[src/rtl/pe_inst_issuer.sv]
// PE column instruction issuer: per layer issues RESET, streams the packed Conf
// over the config bus, issues START, then WORK nwork times with STALL on backpressure.
module pe_inst_issuer #(
   parameter int ConfWd    = 80,
   parameter int ConfBusWd = 16,
   parameter int InstDWd   = 3,
   parameter int PEcol     = 16,
   parameter int CntWd     = 16
) (
   input  logic                 i_clk,
   input  logic                 i_rst,
   input  logic [ConfWd-1:0]    i_conf,
   input  logic [CntWd-1:0]     i_nwork,
   input  logic [PEcol-1:0]     i_pe_mask,
   input  logic                 i_conf_valid,
   output logic                 o_conf_ready,
   input  logic [PEcol-1:0]     i_pe_ready,
   output logic [InstDWd-1:0]   o_inst,
   output logic [PEcol-1:0]     o_pe_en,
   output logic [ConfBusWd-1:0] o_cbus,
   output logic                 o_cbus_valid,
   output logic                 o_busy,
   output logic                 o_done,
   output logic [2:0]           dbg_state
);

   localparam int NBeat  = (ConfWd + ConfBusWd - 1) / ConfBusWd;
   localparam int PadWd  = NBeat * ConfBusWd;
   localparam int BeatWd = (NBeat > 1) ? $clog2(NBeat) : 1;
   localparam logic [BeatWd-1:0] LastBeat = BeatWd'(NBeat - 1);

   localparam logic [2:0] S_IDLE  = 3'd0;
   localparam logic [2:0] S_RST   = 3'd1;
   localparam logic [2:0] S_CONF  = 3'd2;
   localparam logic [2:0] S_START = 3'd3;
   localparam logic [2:0] S_WORK  = 3'd4;
   localparam logic [2:0] S_DONE  = 3'd5;

   localparam logic [InstDWd-1:0] INST_STALL = InstDWd'(0);
   localparam logic [InstDWd-1:0] INST_RESET = InstDWd'(1);
   localparam logic [InstDWd-1:0] INST_START = InstDWd'(2);
   localparam logic [InstDWd-1:0] INST_WORK  = InstDWd'(3);

   logic [2:0]        state;
   logic [BeatWd-1:0] beat;
   logic [CntWd-1:0]  cnt;
   logic [PadWd-1:0]  conf_sh;
   logic [CntWd-1:0]  nwork_q;
   logic [PEcol-1:0]  mask_q;
   logic              go;

   // Handshake: a Conf word transfers on a cycle where i_conf_valid and
   // o_conf_ready are both high at the rising edge; ready is high only in IDLE
   // and never depends on valid.
   assign o_conf_ready = (state == S_IDLE);

   // Disabled PEs are forced ready so they never hold up the column.
   assign go = &(i_pe_ready | ~mask_q);

   always_ff @(posedge i_clk) begin
      if (i_rst) begin
         state   <= S_IDLE;
         beat    <= '0;
         cnt     <= '0;
         conf_sh <= '0;
         nwork_q <= '0;
         mask_q  <= '0;
      end else begin
         case (state)
            S_IDLE: begin
               if (i_conf_valid && o_conf_ready) begin
                  // Left-align so a short final beat is zero-padded in its low bits.
                  conf_sh <= PadWd'(i_conf) << (PadWd - ConfWd);
                  nwork_q <= i_nwork;
                  mask_q  <= i_pe_mask;
                  state   <= S_RST;
               end
            end
            S_RST: begin
               beat  <= '0;
               state <= S_CONF;
            end
            S_CONF: begin
               conf_sh <= conf_sh << ConfBusWd;
               if (beat == LastBeat) begin
                  beat  <= '0;
                  state <= S_START;
               end else begin
                  beat <= beat + BeatWd'(1);
               end
            end
            S_START: begin
               cnt   <= '0;
               state <= (nwork_q != '0) ? S_WORK : S_DONE;
            end
            S_WORK: begin
               if (go) begin
                  if (cnt == nwork_q - CntWd'(1)) begin
                     cnt   <= '0;
                     state <= S_DONE;
                  end else begin
                     cnt <= cnt + CntWd'(1);
                  end
               end
            end
            S_DONE: begin
               state <= S_IDLE;
            end
            default: begin
               state <= S_IDLE;
            end
         endcase
      end
   end

   always_comb begin
      o_inst = INST_STALL;
      case (state)
         S_RST:   o_inst = INST_RESET;
         S_START: o_inst = INST_START;
         S_WORK:  o_inst = go ? INST_WORK : INST_STALL;
         default: o_inst = INST_STALL;
      endcase
   end

   assign o_pe_en      = (state != S_IDLE) ? mask_q : '0;
   assign o_cbus       = (state == S_CONF) ? conf_sh[PadWd-1 -: ConfBusWd] : '0;
   assign o_cbus_valid = (state == S_CONF);
   assign o_busy       = (state != S_IDLE);
   assign o_done       = (state == S_DONE);
   assign dbg_state    = state;

endmodule

[config.mk]
export PLATFORM = asap7
export DESIGN_NAME = pe_inst_issuer
export DESIGN_NICKNAME = d
export VERILOG_FILES = /design/src/rtl/pe_inst_issuer.sv
export SDC_FILE = /design/constraint.sdc
export NUM_CORES = 1
export LEC_CHECK = 0
export BUFFER_PORTS_ARGS = -buffer_cell BUFx4_ASAP7_75t_R
export CAP_MARGIN = 20
export CORE_MARGIN = 0.75
export CORE_UTILIZATION = 25
export CORNER = BC
export DETAILED_ROUTE_END_ITERATION = 8
export PLACE_DENSITY_LB_ADDON = 0.1
export SYNTH_ARGS = -nofsm -noshare
export SYNTH_HDL_FRONTEND = slang
export SYNTH_SLANG_ARGS = --single-unit
[constraint.sdc]
# times in ps, capacitances in fF
create_clock -name i_clk -period 800 [get_ports i_clk]
set_input_delay 40 -clock i_clk [delete_from_list [all_inputs] [get_ports i_clk]]
set_output_delay 40 -clock i_clk [all_outputs]
set_load 5 [all_outputs]
==> flow_metrics.py, run 1 <==
metrics = {
    "sta": {
        "fin_setup_tns_ps": 0,
        "period_needed_ps": 373,
        "tightest_slew_ps": 255,
        "max_clock_freq_mhz": 2680,
        "skew_ps": 4.66,
        "fin_crit_sh": 0.466,
        "grt_setup_unrepaired": "no",
        "final-hold-violation-count": 0,
        "slew_violations": 0,
        "maxSlewHeadroom": 0.203,
        "setup_ws_ps": 427,
        "setup_viol": 0,
    },
    "placed_design": {
        "detailed_place_hpwl_um": 1880,
        "dpl_cell_area_um2": 117,
        "place_congestion": 0.540,
        "port_buffers": 171,
        "dp_slack_ps": 456,
        "dp_cells": 1029,
    },
    "clock_tree": {
        "cts_buffers": 17,
        "clk_path_buf_depth": 2,
        "h-tree-depth": 4,
        "clock-sinks": 134,
        "clk_pin_slew_ps": 12,
        "cts_tree": "done",
        "clockRootBuffer": "BUFx4",
        "postCtsSetupBuffers": 0,
        "clk_latency_ps": 64,
    },
    "worst_setup_path": {
        "worstSetupStartpoint": "dbg_state[2]",
        "r2r_end": "conf_sh[23]",
        "crit_type": "flop to primary output",
        "cp-start-kind": "flop",
        "crit_fanout": 34,
        "crit_end": "o_cbus_valid",
        "worstPathArrival_ps": 333,
        "r2r_start": "dbg_state[1]",
        "end_kind": "primary output",
        "ff2ff_setup_slack_ps": 453,
        "rr_worst_depth": 6,
        "cp.required_ps": 760,
    },
    "layout": {
        "antenna_cells": 0,
        "syn_to_final_growth_pct": 26.7,
        "final_cell_mix": "BUFx4, DFFHQNx1, INVx1",
        "drive_gt1_frac": 0.448,
        "final_common_cell": "BUFx4",
        "nets": 1079,
        "final_area_um2": 126,
        "fin_cells": 1107,
    },
    "power_and_ir_drop": {
        "p_per_area_mw_per_mm2": 10500,
        "leakagePower_uw": 0.0792,
        "peakVddDrop_v": 0.00356,
    },
    "global_route": {
        "grt_max_degree": 81,
        "grt_overflow": 0,
        "grt_pass1_wl_um": 4060,
        "grt.total_usage": 0.0725,
        "grt_pass1_vias": 7201,
    },
    "route": {
        "routed_wl_um": 2760,
        "wire_per_inst_um": 2.49,
        "route.m3.wl_um": 1190,
        "dr.first_iter.drc_count": 231,
        "vias": 7690,
        "drt-m2-wl_um": 1220,
        "via_per_inst": 6.95,
        "drtAntennaViolNets": 0,
        "first_pass_iters": 4,
        "wl_m4_um": 231,
        "drc_errors": 0,
    },
    "floorplanning": {
        "io_pins": 173,
        "core_um2": 393,
        "die_h_um": 21.5,
        "die-width_um": 21.5,
        "rows": 73,
        "fp.dieArea_um2": 460,
        "initial_core_util": 0.253,
    },
    "synthesis": {
        "ys_seq_elements": 134,
        "avgSynthCellArea_um2": 0.128,
        "syn_nets": 906,
        "yosys_warnings": 1,
        "synth_area_um2": 99.5,
        "ys_seq_area_frac": 0.393,
        "netlist-cell-type-count": 39,
        "syn_inst": 775,
        "ys.flop_type": "DFFHQNx1",
        "async_flop_share": 0,
    },
    "status": {
        "status": "complete, no violations",
    },
    "hold_path": {
        "holdCritPathClass": "input pin to flop",
    },
    "run": {
        "cap_violations": 0,
    },
}
## cell type report
type | count | area (um2)
clock buffer | 27 | 5.55
clock inverter | 5 | 0.510
fill | 1818 | 267
inverter | 84 | 3.69
multi-input combinational | 488 | 51.7
sequential | 134 | 39.1
tap | 146 | 4.26
tie | 1 | 0.0437
timing repair buffer | 222 | 21.2
## routing by layer
| layer | part of all wire | track usage |
|---|---|---|
| M2 | 0.44 | 0.174 |
| M6 | 0 | 0 |
| M7 | 0 | 0 |
| M4 | 0.084 | 0.0296 |
| M5 | 0.043 | 0.0276 |
| M3 | 0.43 | 0.127 |
## per-stage QoR
| step | total power, uW | utilization | hold WS (ps) |
|---|---|---|---|
| after floorplan | 929 | - | 34.7 |
| after global placement | 1020 | 0.297 | 46.2 |
| after detailed placement | 1020 | 0.297 | 46.7 |
| after CTS | 1340 | 0.320 | 0.0166 |
| after global routing | 1380 | 0.321 | 0.431 |
| final | 1330 | 0.321 | 4.67 |
## cell usage after synthesis (9+ instances only)
library cell | instances | area [um2]
AO21x1 | 23 | 2.01
AND2x2 | 59 | 5.16
OA211x2 | 51 | 5.95
OA21x2 | 22 | 2.25
AND3x1 | 71 | 6.21
XNOR2x2 | 9 | 1.44
BUFx2 | 65 | 4.74
AO32x1 | 17 | 1.98
XOR2x2 | 9 | 1.44
AO221x1 | 48 | 7.00
NAND2x1 | 51 | 4.46
OR3x1 | 14 | 1.22
INVx1 | 84 | 3.67
DFFHQNx1 | 134 | 39.1
NOR2x1 | 52 | 4.55
## report_power, final
| group | switching, uW | total (uW) | internal (uW) |
|---|---|---|---|
| clock network | 114 | 313 | 199 |
| logic | 305 | 589 | 283 |
| registers | 53.3 | 426 | 373 |
## how the worst min path moves through the flow
stage,from,to,slack (ps),depth (start not counted)
5_1_grt,i_conf[9],conf_sh[9],0.4,2
2_1_floorplan,i_rst,dbg_state[2],35,1
3_3_place_gp,cnt[14],cnt[14],46,2
3_5_place_dp,cnt[14],cnt[14],47,2
6_report,i_conf[9],conf_sh[9],5,2
4_1_cts,i_conf[11],conf_sh[11],0.02,2
## worst max-delay path, cell delays in order (launching register included)
cell	delay, ps
DFFHQNx1	55
INVx1	24
OR3x2	60
INVx1	79
BUFx4	44
## cells by family after synthesis
kind of cell,share of synthesized area
flops,0.393
buf+inv,0.0884
compound gates,0.223
other cells,0.000440
simple gates,0.267
xor+xnor,0.0290
## what timing repair did
item / CTS / global route
hold buffers: 39 / 7
resized for setup: 0 / 0
endpoints found under the hold margin: 39 / 7
## state kept, by name (all words and copies together), names as in the netlist
name and count:
beat 3, cnt 16, conf_sh 80, dbg_state 3, mask_q 16, nwork_q 16
(Power assumes the default switching activity.)
==> run 2, diff against run 1 <==
--- a/config.mk
+++ b/config.mk
@@ -5,6 +5,7 @@
 export SDC_FILE = /design/constraint.sdc
 export NUM_CORES = 1
 export LEC_CHECK = 0
+export ABC_AREA = 1
 export BUFFER_PORTS_ARGS = -buffer_cell BUFx4_ASAP7_75t_R
 export CAP_MARGIN = 20
 export CORE_MARGIN = 0.75
==> constraint.sdc (replaced) <==
# times in ps, capacitances in fF
create_clock -name i_clk -period 375 [get_ports i_clk]
set_input_delay 18.75 -clock i_clk [delete_from_list [all_inputs] [get_ports i_clk]]
set_output_delay 18.75 -clock i_clk [all_outputs]
set_load 5 [all_outputs]
==> run 2 against run 1 <==
Against the previous run:
- critical path depth is 8 higher
- via count is 7.7% higher
- sequential cell count stayed put
- count of clock-buffer cells in the layout is 2 lower
- setup slack worse by 350 ps
==> flow_metrics.py, run 2 <==
metrics = {
    "status": {
        "status": "complete, no violations",
    },
    "power_and_ir_drop": {
        "leakagePower_uw": 0.0891,
        "peakVddDrop_v": 0.00582,
        "p_per_area_mw_per_mm2": 20000,
    },
    "clock_tree": {
        "clockRootBuffer": "BUFx4",
        "h-tree-depth": 4,
        "clk_pin_slew_ps": 12,
        "clock-sinks": 134,
        "post_cts_resized": 0,
        "clk_latency_ps": 65,
        "cts_buffers": 17,
        "clk_path_buf_depth": 2,
        "cts_tree": "done",
    },
    "global_route": {
        "grt.total_usage": 0.0729,
        "grt_pass1_wl_um": 4340,
        "grt_pass1_vias": 8269,
        "grt_max_degree": 86,
        "grt_overflow": 0,
    },
    "sta": {
        "setup_ws_ps": 74.6,
        "tightest_slew_ps": 176,
        "grt_setup_unrepaired": "no",
        "fin_setup_tns_ps": 0,
        "skew_ps": 4.74,
        "final-hold-violation-count": 0,
        "slew_violations": 0,
        "maxSlewHeadroom": 0.450,
        "holdWs_ps": 3.61,
        "setup_viol": 0,
        "period_needed_ps": 300,
        "max_clock_freq_mhz": 3330,
        "fin_crit_sh": 0.801,
    },
    "worst_setup_path": {
        "cp-start-kind": "flop",
        "cp.required_ps": 431,
        "ff2ff_setup_slack_ps": 75,
        "path_cells": "NAND2x2, NOR2x2, NAND2x2, NOR2x1, XOR2x2, NOR2x1, NAND2x1, NOR2x1, AOI21x1, OAI21x1, BUFx6f, NOR2x1",
        "r2r_end": "cnt[0]",
        "worst-path-buf-inv": 1,
        "crit_path_top_delay_cell": "DFFHQNx1",
        "crit_type": "flop to flop",
        "r2r_start": "nwork_q[1]",
        "cp_top_family": "simple AND/OR/NAND/NOR gates",
        "rr_worst_depth": 12,
        "end_kind": "flop",
        "slowest_delay_ps": 52,
        "worstPathArrival_ps": 356,
        "crit_top_cell": "NOR2x1",
        "crit_fanout": 9,
    },
    "synthesis": {
        "post-synth-top-area-fraction": 0.383,
        "netlist-cell-type-count": 30,
        "synthTopCellsByCount": "DFFHQNx1, INVx1, NOR2x1",
        "yosys_warnings": 1,
        "syn_nets": 941,
        "synth.area.top_cells": "DFFHQNx1, NOR2x1, AO32x1, OA21x2, NAND2x1",
        "synth_area_um2": 102,
        "ys.flop_type": "DFFHQNx1",
        "syn_inst": 810,
        "async_flop_share": 0,
        "ys_seq_area_frac": 0.383,
        "ys_seq_elements": 134,
        "yosysMostFrequentCell": "DFFHQNx1",
        "synth_largest_area_cell": "DFFHQNx1",
        "avgSynthCellArea_um2": 0.126,
    },
    "layout": {
        "nets": 1299,
        "final_common_cell": "BUFx2",
        "drive_gt1_frac": 0.523,
        "top_register": "conf_sh",
        "final_cell_mix": "BUFx2, BUFx4, DFFHQNx1",
        "syn_to_final_growth_pct": 40.3,
        "fillCellCount": 2010,
        "largest_register_ffs": 80,
        "antenna_cells": 0,
    },
    "floorplanning": {
        "die_h_um": 21.7,
        "fp.dieArea_um2": 471,
        "core_um2": 402,
        "io_pins": 173,
        "die-width_um": 21.7,
        "initial_core_util": 0.253,
        "rows": 74,
    },
    "hold_path": {
        "worstHoldStart": "i_conf[22]",
        "holdPathEnd": "conf_sh[22]",
        "whs_path_depth": 4,
        "holdCritPathClass": "input pin to flop",
    },
    "route": {
        "dr.first_iter.drc_count": 169,
        "wire_per_inst_um": 2.11,
        "drc_errors": 0,
        "drtAntennaViolNets": 0,
        "via_per_inst": 6.23,
        "route.m3.wl_um": 1370,
        "drt-m2-wl_um": 1210,
        "wl_m4_um": 153,
        "first_pass_iters": 4,
        "vias": 8281,
        "routed_wl_um": 2810,
        "routed.top_layer": "M5",
    },
    "run": {
        "cap_violations": 0,
    },
    "placed_design": {
        "detailed_place_hpwl_um": 1940,
        "place_congestion": 0.540,
        "dp_slack_ps": 70.9,
        "port_buffers": 171,
    },
}
-- run 2: timing repair --
action,4_1_cts,5_1_grt
setup buffers,0,0
endpoints found under the hold margin,108,11
hold buffers,205,11
-- run 2: worst max-delay path by stage --
stage / endpoint / slack (ps) / startpoint / cells past startpoint
2_1_floorplan: cnt[10] / 109 / nwork_q[1] / 12
3_5_place_dp: cnt[0] / 71 / nwork_q[1] / 12
5_1_grt: cnt[8] / 59 / nwork_q[1] / 12
4_1_cts: cnt[9] / 74 / nwork_q[1] / 12
3_3_place_gp: cnt[0] / 71 / nwork_q[1] / 12
6_report: cnt[0] / 75 / nwork_q[1] / 12
-- run 2: per-stage QoR --
step / instance area [um2] / instances / util / total power, uW
CTS: 142 / 1318 / 0.353 / 2880
detailed placement: 120 / 1081 / 0.299 / 2110
global placement: 120 / 1081 / 0.299 / 2110
floorplan: 102 / 810 / - / 1910
finish: 143 / 1329 / 0.355 / 2850
global route: 143 / 1329 / 0.355 / 2960
-- run 2: layer usage --
metal / vias to the layer above / GRT usage
M1: 3431 / -
M3: 306 / 0.146
M6: 0 / 0
M4: 106 / 0.0235
M7: - / 0
M5: 0 / 0.0183
M2: 4438 / 0.166
-- run 2: cells by family (layout without fill, tap and decap cells) --
logic type / Yosys count / count (layout) / synth area share
DFF: 134 / 134 / 0.383
xor gates and xnor gates: 28 / 28 / 0.0442
other: 1 / 1 / 0.000429
and+or+nand+nor: 238 / 238 / 0.222
AOI/OAI and AO/OA: 245 / 245 / 0.262
buffers and inverters: 164 / 535 / 0.0887
-- run 2: power breakdown --
group	leakage (uW)	switching (uW)	total [uW]	internal, uW
Sequential	0.0218	102	889	787
Clock	0.00608	258	701	443
Combinational	0.0612	675	1260	587
Total	0.0891	1040	2850	1820
-- run 2: tightest hold or removal path, delay by kind of cell --
kind                   cells  cell delay [ps]
AOI/OAI and AO/OA          2               32
buffers and inverters      2               27
-- run 2: area by class of cell --
type                            instances  area [um2]  share of cell area
Sequential cell                       134        39.1               0.273
Tie cell                                1      0.0437            0.000306
Clock buffer                           25        5.66              0.0396
Tap cell                              148        4.32              0.0302
Clock inverter                          7        1.17             0.00816
Inverter                              107        4.72              0.0330
Multi-Input combinational cell        511        53.8               0.376
Timing Repair Buffer                  396        34.2               0.239
==> run 3, diff against run 2 <==
==> constraint.sdc (replaced) <==
# times in ps, capacitances in fF
create_clock -name i_clk -period 240 [get_ports i_clk]
set_input_delay 12 -clock i_clk [delete_from_list [all_inputs] [get_ports i_clk]]
set_output_delay 12 -clock i_clk [all_outputs]
set_load 5 [all_outputs]
==> run 3 against run 2 <==
Against the previous run:
- count of clock-buffer cells in the layout increased by 1
- sequential power increased by 53%
- the run now ends with negative setup slack unresolved
- setup slack got worse by 75 ps
- highest routed layer unchanged
- via count increased by 5.5%
- critical path type unchanged
==> flow_metrics.py, run 3 (synthesis results as in run 2) <==
metrics = {
    "sta": {
        "grt_setup_unrepaired": "yes",
        "setup_ws_ps": -0.590,
        "tightest_slew_ps": 119,
        "final-hold-violation-count": 0,
        "skew_ps": 5.44,
        "maxSlewHeadroom": 0.628,
        "fin_setup_tns_ps": -1.21,
        "slew_violations": 0,
        "max_clock_freq_mhz": 4160,
        "fin_crit_sh": 1.00,
        "period_needed_ps": 241,
        "setup_viol": 4,
    },
    "worst_setup_path": {
        "crit_type": "flop to flop",
        "worstPathArrival_ps": 293,
        "slowest_delay_ps": 46,
        "cp_top_family": "simple AND/OR/NAND/NOR gates",
        "r2r_start": "nwork_q[1]",
        "path_cells": "NAND2x2, NOR2x2, NAND2x2, NOR2x1, XOR2x2, NOR2x1, NAND2x1, NOR2x1, AOI21x1, OAI21x1, BUFx6f, NOR2x1",
        "crit_fanout": 7,
        "end_kind": "flop",
        "cp-start-kind": "flop",
        "worst-path-buf-inv": 1,
        "crit_path_top_delay_cell": "DFFHQNx2",
        "cp.required_ps": 292,
        "crit_top_cell": "NOR2x1",
        "worstSetupStartpoint": "nwork_q[1]",
    },
    "clock_tree": {
        "clockRootBuffer": "BUFx4",
        "clk_latency_ps": 64,
        "clock-sinks": 134,
        "cts_tree": "done",
        "clk_path_buf_depth": 2,
        "cts_buffers": 17,
        "clk_pin_slew_ps": 13,
        "h-tree-depth": 4,
    },
    "route": {
        "drtAntennaViolNets": 0,
        "via_per_inst": 6.16,
        "drc_errors": 0,
        "vias": 8737,
        "dr.first_iter.drc_count": 151,
        "wire_per_inst_um": 2.05,
        "first_pass_iters": 4,
        "routed_wl_um": 2910,
    },
    "layout": {
        "drive_gt1_frac": 0.565,
        "seq_area_um2": 39.1,
        "nets": 1388,
        "fillCellCount": 2132,
        "final_common_cell": "BUFx2",
        "top_register": "conf_sh",
        "multi_input_area_um2": 54.3,
        "largest_register_ffs": 80,
        "final_cell_mix": "BUFx2, BUFx4, DFFHQNx1",
        "syn_to_final_growth_pct": 47.2,
        "antenna_cells": 0,
    },
    "floorplanning": {
        "rows": 74,
        "io_pins": 173,
        "core_um2": 402,
        "initial_core_util": 0.253,
        "die_h_um": 21.7,
        "fp.dieArea_um2": 471,
        "die-width_um": 21.7,
    },
    "power_and_ir_drop": {
        "p_per_area_mw_per_mm2": 30300,
        "peakVddDrop_v": 0.00943,
        "leakagePower_uw": 0.0966,
    },
    "run": {
        "cap_violations": 0,
    },
    "global_route": {
        "grt.total_usage": 0.0745,
        "grt_overflow": 0,
        "grt_pass1_vias": 8497,
        "grt_max_degree": 67,
        "grt_pass1_wl_um": 4430,
    },
    "placed_design": {
        "detailed_place_hpwl_um": 1970,
        "port_buffers": 171,
        "place_congestion": 0.535,
        "dp_slack_ps": -3.73,
    },
    "hold_path": {
        "holdCritPathClass": "input pin to flop",
        "worstHoldStart": "i_conf[8]",
    },
    "status": {
        "failed_checks": "negative setup slack",
        "status": "finished with violations",
    },
}
[run 3: changes by cell type in the layout (fill, tap and decap cells not counted), moves of 4 or more]
| cell | delta |
|---|---|
| BUFx3 | +49 |
| BUFx2 | +30 |
| BUFx6f | +7 |
| INVx3 | +5 |
| BUFx24 | -4 |
| BUFx4f | +4 |
[run 3: area by class of cell]
type                            instances  area share
Clock inverter                          6     0.00311
Timing Repair Buffer                  485       0.284
Inverter                              107      0.0319
Sequential cell                       134       0.261
Tie cell                                1    0.000291
Multi-Input combinational cell        511       0.362
Clock buffer                           26      0.0293
Tap cell                              148      0.0288
[run 3: path summary, 6_finish.rpt]
path | slack (ps) | cells past startpoint | end
setup / recovery | -0.6 | 12 | cnt[2]
setup reg to reg | -0.6 | 12 | cnt[2]
hold / removal | 3 | 5 | conf_sh[8]
hold reg to reg | 46 | 2 | conf_sh[11]
[run 3: metrics by stage]
stage,hold WS (ps),utilization,cells,total power [uW],instance area [um2]
after floorplan,6.73,-,810,2990,102
after global placement,28.3,0.307,1112,3420,124
after detailed placement,28.2,0.307,1112,3420,124
after CTS,-6.64,0.366,1393,4490,147
after global routing,0.0971,0.373,1418,4730,150
final,3.05,0.373,1418,4550,150
[run 3: what timing repair did]
item	4_1_cts	5_1_grt
endpoints found under the hold margin	113	11
endpoints found under the setup margin	32	43
pin swaps	1	14
hold buffers	233	11
setup buffers	16	12
resized for setup	10	17
gates cloned	0	3
[run 3: worst reg2reg max path, stage by stage, from the launching register on]
cell and delay [ps]:
DFFHQNx2 46, NAND2x2 17, NOR2x2 20, NAND2x2 21
NOR2x1 11, XOR2x2 25, NOR2x1 8, NAND2x1 10
NOR2x1 10, AOI21x1 12, OAI21x1 16, BUFx6f 25
NOR2x1 10
[run 3: per-layer routing]
layer,vias to the layer above,part of all wire,routed length [um],GRT usage
M1,3607,-,-,-
M2,4665,0.41,1200,0.166
M3,352,0.50,1470,0.154
M4,113,0.049,143,0.0178
M5,0,0.034,99,0.0228
M6,0,0,0,0
M7,-,0,0,0
[run 3: power breakdown]
part           internal (uW)  switching (uW)
clock network            500             361
logic                   1160            1170
registers               1230             129
total                   2890            1660
